`src/rtl/bist_tester.sv`:
```
// LFSR-driven pattern source and MISR response compactor for checking a
// circuit under test against a golden signature in simulation.
module bist_tester #(
  parameter int          PI_W   = 4,
  parameter int          PO_W   = 1,
  parameter int          NPAT   = 255,
  parameter int          FLUSH  = 4,
  parameter int          LAT    = 1,
  parameter logic [7:0]  SEED   = 8'h01,
  parameter logic [15:0] GOLDEN = 16'h0000
) (
  input  logic            CK,
  input  logic            RSTN,
  input  logic            START,
  input  logic [PO_W-1:0] PO,
  output logic [PI_W-1:0] PI,
  output logic            BUSY,
  output logic            DONE,
  output logic            PASS,
  output logic [15:0]     SIG
);

  typedef enum logic [2:0] {
    S_IDLE  = 3'd0,
    S_INIT  = 3'd1,
    S_RUN   = 3'd2,
    S_DRAIN = 3'd3,
    S_DONE  = 3'd4
  } state_t;

  localparam logic [7:0]  SEED_EFF  = (SEED == 8'h00) ? 8'h01 : SEED;
  localparam logic [16:0] FLUSH_END = 17'(FLUSH - 1);
  localparam logic [16:0] RUN_END   = 17'(NPAT - 1);
  localparam logic [16:0] DRAIN_END = 17'(NPAT + LAT - 1);
  localparam logic [17:0] LAT_W     = 18'(LAT);

  state_t            r_state;
  state_t            w_state_nxt;
  logic [16:0]       r_cnt;
  logic [7:0]        r_lfsr;
  logic [PI_W-1:0]   r_pi;
  logic              r_busy;
  logic              r_done;
  logic              r_pass;
  logic [15:0]       r_sig;

  logic              w_start;
  logic              w_cap;
  logic [7:0]        w_lfsr_cur;
  logic [7:0]        w_lfsr_step;
  logic [15:0]       w_po_ext;
  logic [15:0]       w_misr;
  logic [16:0]       w_cnt_nxt;
  logic [7:0]        w_lfsr_nxt;
  logic [PI_W-1:0]   w_pi_nxt;
  logic              w_busy_nxt;
  logic              w_done_nxt;
  logic              w_pass_nxt;
  logic [15:0]       w_sig_nxt;

  // START only counts when no run is in progress
  assign w_start = START && ((r_state == S_IDLE) || (r_state == S_DONE));

  always_ff @(posedge CK or negedge RSTN) begin
    if (!RSTN) begin
      r_state <= S_IDLE;
    end else begin
      r_state <= w_state_nxt;
    end
  end

  always_comb begin
    w_state_nxt = r_state;
    case (r_state)
      S_IDLE, S_DONE: begin
        if (START) w_state_nxt = (FLUSH == 0) ? S_RUN : S_INIT;
        else       w_state_nxt = r_state;
      end
      S_INIT: begin
        if (r_cnt == FLUSH_END) w_state_nxt = S_RUN;
        else                    w_state_nxt = S_INIT;
      end
      S_RUN: begin
        if (r_cnt == RUN_END) w_state_nxt = (LAT == 0) ? S_DONE : S_DRAIN;
        else                  w_state_nxt = S_RUN;
      end
      S_DRAIN: begin
        if (r_cnt == DRAIN_END) w_state_nxt = S_DONE;
        else                    w_state_nxt = S_DRAIN;
      end
      default: w_state_nxt = S_IDLE;
    endcase
  end

  // r_cnt counts cycles from the first RUN cycle through DRAIN, so capture
  // starts once it reaches LAT (written as cnt+1 > LAT to stay valid for LAT=0).
  always_comb begin
    w_lfsr_cur  = w_start ? SEED_EFF : r_lfsr;
    w_lfsr_step = {w_lfsr_cur[6:0],
                   w_lfsr_cur[7] ^ w_lfsr_cur[5] ^ w_lfsr_cur[4] ^ w_lfsr_cur[3]};
    w_po_ext    = 16'(PO);
    w_misr      = {r_sig[14:0], 1'b0} ^ (r_sig[15] ? 16'h1021 : 16'h0000) ^ w_po_ext;
    w_cap       = ((r_state == S_RUN) || (r_state == S_DRAIN)) &&
                  (({1'b0, r_cnt} + 18'd1) > LAT_W);

    w_cnt_nxt = r_cnt;
    if (w_start) begin
      w_cnt_nxt = 17'd0;
    end else begin
      case (r_state)
        S_INIT:         w_cnt_nxt = (r_cnt == FLUSH_END) ? 17'd0 : r_cnt + 17'd1;
        S_RUN, S_DRAIN: w_cnt_nxt = r_cnt + 17'd1;
        default:        w_cnt_nxt = r_cnt;
      endcase
    end

    if (w_state_nxt == S_RUN) begin
      w_pi_nxt   = w_lfsr_cur[PI_W-1:0];
      w_lfsr_nxt = w_lfsr_step;
    end else begin
      w_pi_nxt   = '0;
      w_lfsr_nxt = w_lfsr_cur;
    end

    w_sig_nxt  = w_start ? 16'h0000 : (w_cap ? w_misr : r_sig);
    w_busy_nxt = (w_state_nxt == S_INIT) || (w_state_nxt == S_RUN) ||
                 (w_state_nxt == S_DRAIN);
    w_done_nxt = (w_state_nxt == S_DONE);

    if (w_start) begin
      w_pass_nxt = 1'b0;
    end else if ((w_state_nxt == S_DONE) && (r_state != S_DONE)) begin
      w_pass_nxt = (w_sig_nxt == GOLDEN);
    end else begin
      w_pass_nxt = r_pass;
    end
  end

  always_ff @(posedge CK or negedge RSTN) begin
    if (!RSTN) begin
      r_cnt  <= 17'd0;
      r_lfsr <= SEED_EFF;
      r_pi   <= '0;
      r_busy <= 1'b0;
      r_done <= 1'b0;
      r_pass <= 1'b0;
      r_sig  <= 16'h0000;
    end else begin
      r_cnt  <= w_cnt_nxt;
      r_lfsr <= w_lfsr_nxt;
      r_pi   <= w_pi_nxt;
      r_busy <= w_busy_nxt;
      r_done <= w_done_nxt;
      r_pass <= w_pass_nxt;
      r_sig  <= w_sig_nxt;
    end
  end

  assign PI   = r_pi;
  assign BUSY = r_busy;
  assign DONE = r_done;
  assign PASS = r_pass;
  assign SIG  = r_sig;

endmodule

```
`config.mk`:
```
export PLATFORM = ihp-sg13g2
export DESIGN_NAME = bist_tester
export DESIGN_NICKNAME = d
export VERILOG_FILES = /design/src/rtl/bist_tester.sv
export SDC_FILE = /design/constraint.sdc
export NUM_CORES = 1
export LEC_CHECK = 0
export CAP_MARGIN = 10
export CORE_ASPECT_RATIO = 0.7
export CORE_MARGIN = 24
export CORE_UTILIZATION = 60
export CTS_CLUSTER_SIZE = 5
export DETAILED_ROUTE_END_ITERATION = 12
export DONT_BUFFER_PORTS = 1
export GPL_TIMING_DRIVEN = 1
export PLACE_DENSITY = 0.78
export SYNTH_ARGS = -nofsm -noshare
export SYNTH_HDL_FRONTEND = slang
export SYNTH_SLANG_ARGS = --single-unit
export TNS_END_PERCENT = 50
```
`constraint.sdc`:
```
create_clock -name CK -period 4.1 [get_ports CK]
set_input_delay 0.205 -clock CK [delete_from_list [all_inputs] [get_ports CK]]
set_output_delay 0.205 -clock CK [all_outputs]
set_load 0.005 [all_outputs]
```
==> flow_metrics.tcl, run 1 <==
set metrics [dict create \
    outcome "finished, final reports clean" \
    worstMarginPinSlew_ns 0.339 \
    seq_area_frac_synth_pct 52.0 \
    period_share_pct 42.4 \
    rsz0062_at_grt "false" \
    port_buffers 0 \
    wl_mm 7.71 \
    worstSetupPathType "register to register" \
    cts_setup_buffers 0 \
    yosysWarnings 1 \
    num_vias 1963 \
    required_ns 4.22 \
    cts_root_buf "buf_4" \
    area_growth_pct 2.43 \
    synth.distinct_cells 33 \
    clock_tree.buffer_depth 2 \
    initial_utilization_pct 65.6 \
    hold_violations 0 \
    leakage_nw 167 \
    nFillCells 354 \
    slew_violations 0 \
    placed_cell_area_sq_um 4660 \
    min_period_ns 1.74 \
    reg2reg_slack_ns 2.36 \
    cap_viol_max_count 0 \
    synth_area_sq_um 4710 \
    setup_viol 0 \
    start_kind "register" \
    grt_first_pass_wirelength_mm 12.8 \
    drive_above_1_share_pct 6.42 \
    pin_count 27 \
    cts_max_level 3 \
    post-dp-hpwl_mm 5.81 \
    drcViolationCount 0 \
    drt_pre_antenna_iters 4 \
    synth_nets 284 \
    gp_congestion 0.511 \
    fin_area_sq_um 4830 \
    cp.arrival_ns 1.85 \
    slew_headroom_pct 86.5 \
    antenna_found_initial 0 \
    finClkSkew_ns 0.00519 \
    peakVddDrop_mv 3.55 \
    powerDensity_nw_per_um2 322 \
    clkSinkCount 50 \
    dieWidth_um 154 \
    fanout_violations 0 \
    netlist_instances 280 \
    nets 296 \
    critPathMaxStageDelay_ns 0.33 \
    path_cells "nor4_2, nand3_1, or3_2, a21o_1, nand2b_2, buf_1, mux2_2" \
    clk-insertion-delay-late_ns 0.24 \
    clock.fmax_ghz 0.576 \
    end_kind "register" \
    setup_tns_ns 0 \
    routedWlPerCell_um 26.0 \
    hp-class "input port to register" \
    taps 0 \
    vias_per_cell 6.63 \
    slowest_stage "nand3_1" \
    fp.coreArea_sq_um 7190 \
    clk_pin_slew_ns 0.04 \
    grt-ovfl-total 0 \
    antenna_left 0 \
    rows 18 \
    grt_usage_pct 6.09 \
    ys.flop_type "dfrbpq_1" \
    cts_resized 0 \
    die_area_sq_um 18800 \
    cts_hold_buf 0 \
    drtIter0Drc 87 \
    tritoncts "done" \
    cts_buffers 9 \
    antenna_cells 0 \
    ys_seq_elements 50 \
    grt_start_max_net_pins 51 \
    grt_pass1_vias 2021 \
    worstPathMaxFanout 8 \
    syn_avg_cell_area_sq_um 16.8 \
    die_h_um 122 \
]
-- synthesized netlist by cell type, types with 2 or more instances --
cell / instances / area, sq um
nand4_1: 8 / 87.1
nor3_2: 2 / 32.7
nand2b_1: 3 / 27.2
mux2_1: 5 / 90.7
nor2b_1: 4 / 36.3
nand3_1: 9 / 81.6
and3_1: 3 / 38.1
nor3_1: 9 / 81.6
inv_1: 7 / 38.1
a21oi_1: 21 / 191
a221oi_1: 5 / 72.6
buf_2: 2 / 18.1
dfrbpq_1: 50 / 2450
nor2_1: 37 / 269
xnor2_1: 11 / 160
buf_4: 5 / 72.6
nand2_1: 44 / 319
and2_1: 8 / 72.6
or2_1: 2 / 18.1
buf_1: 4 / 29.0
xor2_1: 9 / 131
mux2_2: 2 / 39.9
nor4_2: 2 / 43.5
o21ai_1: 11 / 99.8
a21o_1: 2 / 25.4
nor4_1: 8 / 87.1
-- report_power, final --
part | switching [W] | internal [W]
Clock | 0.000103 | 0.0000852
Combinational | 0.000248 | 0.000176
Sequential | 0.000104 | 0.000838
Total | 0.000454 | 0.00110
-- logic make-up (layout without fill, tap and decap cells) --
group | count (synthesis) | in the layout | share of synthesized area [%]
flip-flops | 50 | 50 | 52.0
AO/OA/AOI/OAI | 39 | 39 | 8.24
buffers and inverters | 19 | 35 | 3.85
AND/OR/NAND/NOR | 145 | 145 | 27.0
XOR/XNOR | 20 | 20 | 6.16
multiplexers | 7 | 7 | 2.77
-- area by class of cell --
class                      count  area (sq um)  share of cell area [%]
timing repair buffer          13          94.3                    1.95
clock inverter                 6          32.7                   0.677
clock buffer                   9           131                    2.71
multi-input combinational    211          2080                    43.1
sequential                    50          2450                    50.8
inverter                       7          38.1                   0.789
-- critical path: cells and delay by family, from the launching register on --
kind | cells | cell delay, ns
mux | 1 | 0.21
simple gates | 4 | 0.86
buf+inv | 1 | 0.18
compound gates | 1 | 0.15
flops | 1 | 0.22
-- state kept, by name, indices dropped and copies added, names as in the netlist --
| register | flops |
|---|---|
| SIG | 16 |
| r_state | 2 |
| PI | 4 |
| PASS | 1 |
| r_lfsr | 8 |
| DONE | 1 |
| BUSY | 1 |
| r_cnt | 17 |
-- path summary, 6_finish.rpt --
| check | cells after the start | endpoint | from |
|---|---|---|---|
| worst max-delay path | 7 | r_lfsr[2]$_DFF_PN0_ | r_cnt[10]$_DFFE_PN0P_ |
| worst min-delay path | 1 | SIG[0]$_DFF_PN0_ | START |
| worst max register to register | 7 | r_lfsr[2]$_DFF_PN0_ | r_cnt[10]$_DFFE_PN0P_ |
| worst min register to register | 1 | PI[0]$_DFF_PN0_ | r_lfsr[0]$_DFF_PN1_ |
| max in group asynchronous | 0 | PI[2]$_DFF_PN0_ | RSTN |
| min in group asynchronous | 0 | SIG[11]$_DFF_PN0_ | RSTN |
-- layer usage --
metal | track usage [%] | wire [um] | vias to the layer above
Metal1 | - | - | 1025
Metal2 | 13.7 | 3640 | 912
Metal3 | 11.0 | 3950 | 24
Metal4 | 0 | 103 | 2
Metal5 | 0 | 10 | -
-- through the flow --
| step | worst slack, ns | power, W | utilization [%] | hold slack (ns) | instances |
|---|---|---|---|---|---|
| 3_3_place_gp | 2.47 | 0.00135 | 64.9 | 0.271 | 281 |
| 5_1_grt | 2.23 | 0.00165 | 67.2 | 0.0268 | 296 |
| 4_1_cts | 2.39 | 0.00155 | 67.2 | 0.0448 | 296 |
| 6_report | 2.36 | 0.00155 | 67.2 | 0.0531 | 296 |
| 3_5_place_dp | 2.40 | 0.00137 | 64.9 | 0.271 | 281 |
| 2_1_floorplan | 2.81 | 0.00127 | - | 0.244 | 280 |
-- layout by cell type, fill, tap and decap left out, drive strengths merged --
master | netlist | final
mux2 | 7 | 7
nor3 | 11 | 11
or2 | 2 | 2
and3 | 3 | 3
nand2b | 4 | 4
nand3 | 9 | 9
nor4 | 10 | 10
buf | 12 | 22
dfrbpq | 50 | 50
inv | 7 | 13
a21oi | 21 | 21
xnor2 | 11 | 11
and2 | 8 | 8
or3 | 2 | 2
nand4 | 8 | 8
nand2 | 45 | 45
nor2b | 4 | 4
a221oi | 5 | 5
nor2 | 38 | 38
o21ai | 11 | 11
a21o | 2 | 2
xor2 | 9 | 9
and4 | 1 | 1
Power figures use the tool's default switching activity.
==> inputs of run 2 (changes only) <==
--- a/config.mk
+++ b/config.mk
@@ -5,6 +5,7 @@
 export SDC_FILE = /design/constraint.sdc
 export NUM_CORES = 1
 export LEC_CHECK = 0
+export ABC_AREA = 1
 export CAP_MARGIN = 10
 export CORE_ASPECT_RATIO = 0.7
 export CORE_MARGIN = 24
==> constraint.sdc (replaced) <==
create_clock -name CK -period 1.73 [get_ports CK]
set_input_delay 0.0865 -clock CK [delete_from_list [all_inputs] [get_ports CK]]
set_output_delay 0.0865 -clock CK [all_outputs]
set_load 0.005 [all_outputs]
==> run 2 against run 1 <==
  * Die area increased by 0.62%
  * Critical endpoint is now r_lfsr[1]$_DFF_PN0_
  * Setup slack got worse by 2.1 ns
  * Largest power group unchanged
  * Fmax increased by 18%
  * Sequential power increased by 130%
  * Highest routed layer is now Metal4
==> flow_metrics.tcl, run 2 <==
set metrics [dict create \
    setup_viol 0 \
    netlist_instances 313 \
    timing.rr.start "r_cnt[0]$_DFFE_PN0P_" \
    fp.coreArea_sq_um 7620 \
    antenna_left 0 \
    die_area_sq_um 18900 \
    fin_area_sq_um 5000 \
    wl_mm 7.68 \
    syn_avg_cell_area_sq_um 15.2 \
    powerDensity_nw_per_um2 747 \
    start_kind "register" \
    synth-simple-area-share_pct 33.4 \
    drt_pre_antenna_iters 4 \
    initial_utilization_pct 62.4 \
    grt-ovfl-total 0 \
    worstPathMaxFanout 8 \
    clkSinkCount 50 \
    cts_root_buf "buf_4" \
    leakage_nw 186 \
    setup_tns_ns 0 \
    nets 344 \
    worstHoldStart "PO" \
    worstSetupPathType "register to register" \
    reg2reg_depth 11 \
    antenna_cells 0 \
    synth_nets 317 \
    end_kind "register" \
    muxShareOfSynthArea_pct 0 \
    post-dp-hpwl_mm 5.56 \
    worstMarginPinSlew_ns 0.240 \
    ys.flop_type "dfrbpq_1" \
    ys_seq_elements 50 \
    cts_max_level 3 \
    period_share_pct 85.0 \
    outcome "finished, final reports clean" \
    required_ns 1.83 \
    cts_resized 0 \
    hold_violations 0 \
    layout_commonest_cell "dfrbpq_1" \
    min_to "SIG[0]$_DFF_PN0_" \
    synth_comb_area_leader "simple AND/OR/NAND/NOR gates" \
    antenna_found_initial 0 \
    finClkSkew_ns 0.00647 \
    die_h_um 123 \
    seq_area_frac_synth_pct 51.5 \
    synth_top_area_share_pct 51.5 \
    fanout_violations 0 \
    gp_congestion 0.485 \
    drcViolationCount 0 \
    final_cell_mix "50 x dfrbpq_1, 49 x inv_1, 48 x nor2_1" \
    yosysMostFrequentCell "dfrbpq_1" \
    routedWlPerCell_um 22.3 \
    peakVddDrop_mv 11.8 \
    drive_above_1_share_pct 16.3 \
    slew_violations 0 \
    grt_first_pass_wirelength_mm 12.3 \
    hp-class "input port to register" \
    synth_compound_area_share_pct 5.61 \
    yosysTopAreaCell "dfrbpq_1" \
    finalPower_w 0.00373 \
    synth.distinct_cells 28 \
    drtIter0Drc 66 \
    synth_commonest_cells "50 x dfrbpq_1, 48 x nor2_1, 43 x inv_1" \
    dieWidth_um 154 \
    grt_start_max_net_pins 51 \
    port_buffers 0 \
    cts_buffers 9 \
    synth_xor_area_share_pct 1.83 \
    whs_ns 0.106 \
    tritoncts "done" \
    num_vias 2013 \
    hold_depth 3 \
    rows 19 \
    clk_pin_slew_ns 0.05 \
    taps 0 \
    yosysWarnings 1 \
    vias_per_cell 5.85 \
    grt_pass1_vias 2043 \
    rsz0062_at_grt "false" \
    clk-insertion-delay-late_ns 0.23 \
    cp.arrival_ns 1.57 \
    area_growth_pct 5.11 \
    pin_count 27 \
    placed_cell_area_sq_um 4750 \
    cap_viol_max_count 0 \
    slew_headroom_pct 90.4 \
    reg2reg_slack_ns 0.26 \
    grt_usage_pct 5.55 \
    synth.area.top_cells "dfrbpq_1 51%, nor2_1 7.3%, nand2_1 5.5%" \
    regToRegEndpoint "r_lfsr[1]$_DFF_PN0_" \
    clock_tree.buffer_depth 2 \
    synth_area_sq_um 4760 \
    min_period_ns 1.47 \
    largest_reg_flops 17 \
    clock.fmax_ghz 0.680 \
    regMostFlops "r_cnt" \
]
## run 2: cell types whose count changed after synthesis, moves of 5 or more
cell,change
and2_1,-8
nand3_1,+12
nor3_1,+6
nand2_1,-8
a21oi_1,-12
nor4_1,-7
xnor2_1,-6
nor2_1,+11
nand2_2,+17
nand4_1,-6
inv_1,+36
xor2_1,-8
mux2_1,-5
nor2_2,+16
## run 2: what timing repair did
action | 4_1_cts | 5_1_grt
setup buffers | 0 | 0
hold endpoints to repair | 51 | 0
hold buffers | 2 | 0
endpoints found under the setup margin | 0 | 0
## run 2: report_power, final
| group | internal [W] | switching (W) |
|---|---|---|
| logic | 0.000399 | 0.000673 |
| registers | 0.00203 | 0.000182 |
| clock network | 0.000202 | 0.000248 |
| total | 0.00263 | 0.00110 |
## run 2: area by class of cell
| class | count | area [sq um] |
|---|---|---|
| fillers | 379 | 2620 |
| repair buffers | 24 | 192 |
| multi-input cells | 210 | 1940 |
| inverters | 45 | 252 |
| clock buffers | 9 | 131 |
| clock inverters | 6 | 32.7 |
| flip-flops and latches | 50 | 2450 |
## run 2: worst max-delay path: stages (launching register included)
cell and delay (ns):
dfrbpq_1 0.23, nand2_2 0.11, nor2_2 0.12, nand3_1 0.13, nor2_1 0.08, nor2_1 0.05, inv_2 0.03, nand3_1 0.12
nor2b_2 0.10, buf_1 0.19, nand2b_1 0.13, o21ai_1 0.05
## run 2: routing by layer
| layer | vias up | wire (um) | GRT usage (%) |
|---|---|---|---|
| Metal1 | 1088 | - | - |
| Metal2 | 902 | 4020 | 13.0 |
| Metal3 | 23 | 3590 | 9.52 |
| Metal4 | 0 | 71 | 0 |
| Metal5 | - | 0 | 0 |
## run 2: cell families (layout without fill, tap and decap cells)
group,count (synthesis),after routing
and+or+nand+nor,178,178
buffers and inverters,53,84
DFF,50,50
AOI/OAI and AO/OA,26,26
xor gates and xnor gates,6,6
## run 2: worst max path at each step
stage / cells past startpoint / endpoint / from / slack [ns]
2_1_floorplan: 14 / PASS$_DFFE_PN0P_ / r_cnt[15]$_DFFE_PN0P_ / 0.51
3_3_place_gp: 13 / PASS$_DFFE_PN0P_ / r_cnt[10]$_DFFE_PN0P_ / 0.32
3_5_place_dp: 11 / r_lfsr[1]$_DFF_PN0_ / r_cnt[0]$_DFFE_PN0P_ / 0.27
4_1_cts: 1 / SIG[12]$_DFF_PN0_ / RSTN / 0.17
5_1_grt: 11 / r_lfsr[1]$_DFF_PN0_ / r_cnt[4]$_DFFE_PN0P_ / 0.08
6_report: 11 / r_lfsr[1]$_DFF_PN0_ / r_cnt[0]$_DFFE_PN0P_ / 0.26
## run 2: metrics by stage
stage	setup slack (ns)	util, %	std cells
2_1_floorplan	0.510	-	313
3_3_place_gp	0.320	62.3	319
3_5_place_dp	0.273	62.3	319
4_1_cts	0.170	64.9	336
5_1_grt	0.0756	65.6	344
6_report	0.260	65.6	344
==> inputs of run 3 (changes only) <==
--- a/config.mk
+++ b/config.mk
@@ -9,12 +9,12 @@
 export CAP_MARGIN = 10
 export CORE_ASPECT_RATIO = 0.7
 export CORE_MARGIN = 24
-export CORE_UTILIZATION = 60
+export CORE_UTILIZATION = 56
 export CTS_CLUSTER_SIZE = 5
 export DETAILED_ROUTE_END_ITERATION = 12
 export DONT_BUFFER_PORTS = 1
 export GPL_TIMING_DRIVEN = 1
-export PLACE_DENSITY = 0.78
+export PLACE_DENSITY = 0.77
 export SYNTH_ARGS = -nofsm -noshare
 export SYNTH_HDL_FRONTEND = slang
 export SYNTH_SLANG_ARGS = --single-unit
==> constraint.sdc (replaced) <==
create_clock -name CK -period 1.3 [get_ports CK]
set_input_delay 0.065 -clock CK [delete_from_list [all_inputs] [get_ports CK]]
set_output_delay 0.065 -clock CK [all_outputs]
set_load 0.005 [all_outputs]
==> run 3 against run 2 <==
  * The run now ends with max-fanout violations, negative setup slack unresolved
  * Clock-buffer cell count did not move
  * Clock skew up 0.0028 ns
  * Non-clock buffer count increased by 41
==> flow_metrics.tcl, run 3 (synthesis gave the netlist of run 2 again) <==
set metrics [dict create \
    grt_pass1_vias 2243 \
    pin_count 27 \
    die_h_um 125 \
    required_ns 1.42 \
    leakage_nw 184 \
    worstPathMaxFanout 7 \
    violations "max-fanout violations, negative setup slack" \
    powerDensity_nw_per_um2 967 \
    die_area_sq_um 19800 \
    hold_violations 0 \
    pre_cts_ws_ns -0.0720 \
    antenna_found_initial 0 \
    port_buffers 0 \
    regToRegEndpoint "PASS$_DFFE_PN0P_" \
    period_share_pct 105 \
    area_growth_pct 14.4 \
    drcViolationCount 0 \
    hp-class "input port to asynchronous set/reset pin" \
    worstSetupPathType "register to register" \
    dieWidth_um 158 \
    cts_max_level 3 \
    start_kind "register" \
    reg2reg_depth 12 \
    worst_slack_ns -0.0645 \
    clk_pin_slew_ns 0.05 \
    antenna_cells 0 \
    vias_per_cell 5.55 \
    grt_first_pass_wirelength_mm 13.2 \
    gp_congestion 0.474 \
    final_cell_mix "53 x buf_1, 49 x inv_1, 45 x dfrbpq_1" \
    clkSinkCount 50 \
    setup_viol 4 \
    drt_pre_antenna_iters 4 \
    reg2reg_slack_ns -0.06 \
    cts_root_buf "buf_4" \
    grt-ovfl-total 0 \
    drtIter0Drc 115 \
    path_cells "nor2_1, nor2b_1, nand3_1, nand2_2, buf_8, nand2_1, nor2b_2, nor2_2, nand2_2, nor2_2, nand2_2, nand2_2" \
    slowest_stage "dfrbpq_1" \
    routedWlPerCell_um 21.4 \
    outcome "complete, but fails checks" \
    final-instance-count-excl-fill 385 \
    fp.coreArea_sq_um 7890 \
    initial_utilization_pct 60.3 \
    layout_commonest_cell "buf_1" \
    num_vias 2135 \
    grt_usage_pct 5.88 \
    cts_buffers 9 \
    regMostFlops "r_cnt" \
    drive_above_1_share_pct 21.6 \
    nets 385 \
    fanout_violations 1 \
    rsz0062_at_grt "true" \
    slew_headroom_pct 92.4 \
    clock.fmax_ghz 0.733 \
    grt_start_max_net_pins 51 \
    clk-insertion-delay-late_ns 0.24 \
    setup_tns_ns -0.102 \
    cp.arrival_ns 1.49 \
    largest_reg_flops 17 \
    taps 0 \
    clock_tree.buffer_depth 2 \
    min_period_ns 1.36 \
    finalPower_w 0.00526 \
    finClkSkew_ns 0.00926 \
    critPathMaxStageDelay_ns 0.21 \
    wl_mm 8.25 \
    whs_ns 0.0637 \
    peakVddDrop_mv 12.1 \
    slew_violations 0 \
    crit_top_cell "nand2_2" \
    cap_viol_max_count 0 \
    path_delay_family "simple AND/OR/NAND/NOR gates" \
    timing.rr.start "r_cnt[1]$_DFFE_PN0P_" \
    worstMarginPinSlew_ns 0.189 \
    post-dp-hpwl_mm 5.97 \
    tritoncts "done" \
    rows 19 \
    end_kind "register" \
    dp.cells 360 \
    crit_buf_inv 1 \
    antenna_left 0 \
]
-- run 3: cell count changes in the layout (fill, tap and decap cells not counted), moves of 3 or more --
cell      delta
dfrbpq_2     +5
buf_2        +7
dfrbpq_1     -5
nand2_1      -3
buf_8        +3
buf_1       +31
nor2_2       +7
nor2_1       -7
nand2_2      +3
-- run 3: layer usage --
metal	track usage, %	routed length [um]	up-vias	share of wire [%]
Metal4	0	305	3	3.7
Metal1	-	-	1169	-
Metal2	13.6	4150	916	50
Metal3	10.2	3770	47	46
Metal5	0	20	-	0.24
-- run 3: repair_timing --
item	4_1_cts	5_1_grt
gates resized for setup	8	14
setup endpoints to repair	11	17
endpoints found under the hold margin	51	50
pin swaps	8	10
setup buffers	4	4
hold buffers	1	1
-- run 3: worst max path at each step --
stage	slack (ns)	end	start	depth (start not counted)
finish	-0.06	PASS$_DFFE_PN0P_	r_cnt[1]$_DFFE_PN0P_	12
global route	-0.18	PASS$_DFFE_PN0P_	r_cnt[9]$_DFFE_PN0P_	13
CTS	-0.04	PASS$_DFFE_PN0P_	r_cnt[14]$_DFFE_PN0P_	14
detailed placement	-0.07	PASS$_DFFE_PN0P_	r_cnt[8]$_DFFE_PN0P_	14
global placement	-0.05	PASS$_DFFE_PN0P_	r_cnt[8]$_DFFE_PN0P_	14
floorplan	0.08	PASS$_DFFE_PN0P_	r_cnt[15]$_DFFE_PN0P_	14
-- run 3: layout make-up --
class | instances | area (sq um)
clock buffers | 9 | 131
clock inverters | 6 | 32.7
fillers | 372 | 2450
flip-flops and latches | 50 | 2460
repair buffers | 65 | 581
inverters | 45 | 252
multi-input cells | 210 | 1990
-- run 3: through the flow --
step | util (%) | area (sq um)
2_1_floorplan | - | 4760
3_3_place_gp | 64.4 | 5080
3_5_place_dp | 64.4 | 5080
4_1_cts | 67.5 | 5330
5_1_grt | 68.9 | 5440
6_report | 68.9 | 5440
-- run 3: power by group --
group / internal (W) / switching, W
sequential: 0.00270 / 0.000224
combinational: 0.000727 / 0.00100
clock: 0.000269 / 0.000341
total: 0.00370 / 0.00157
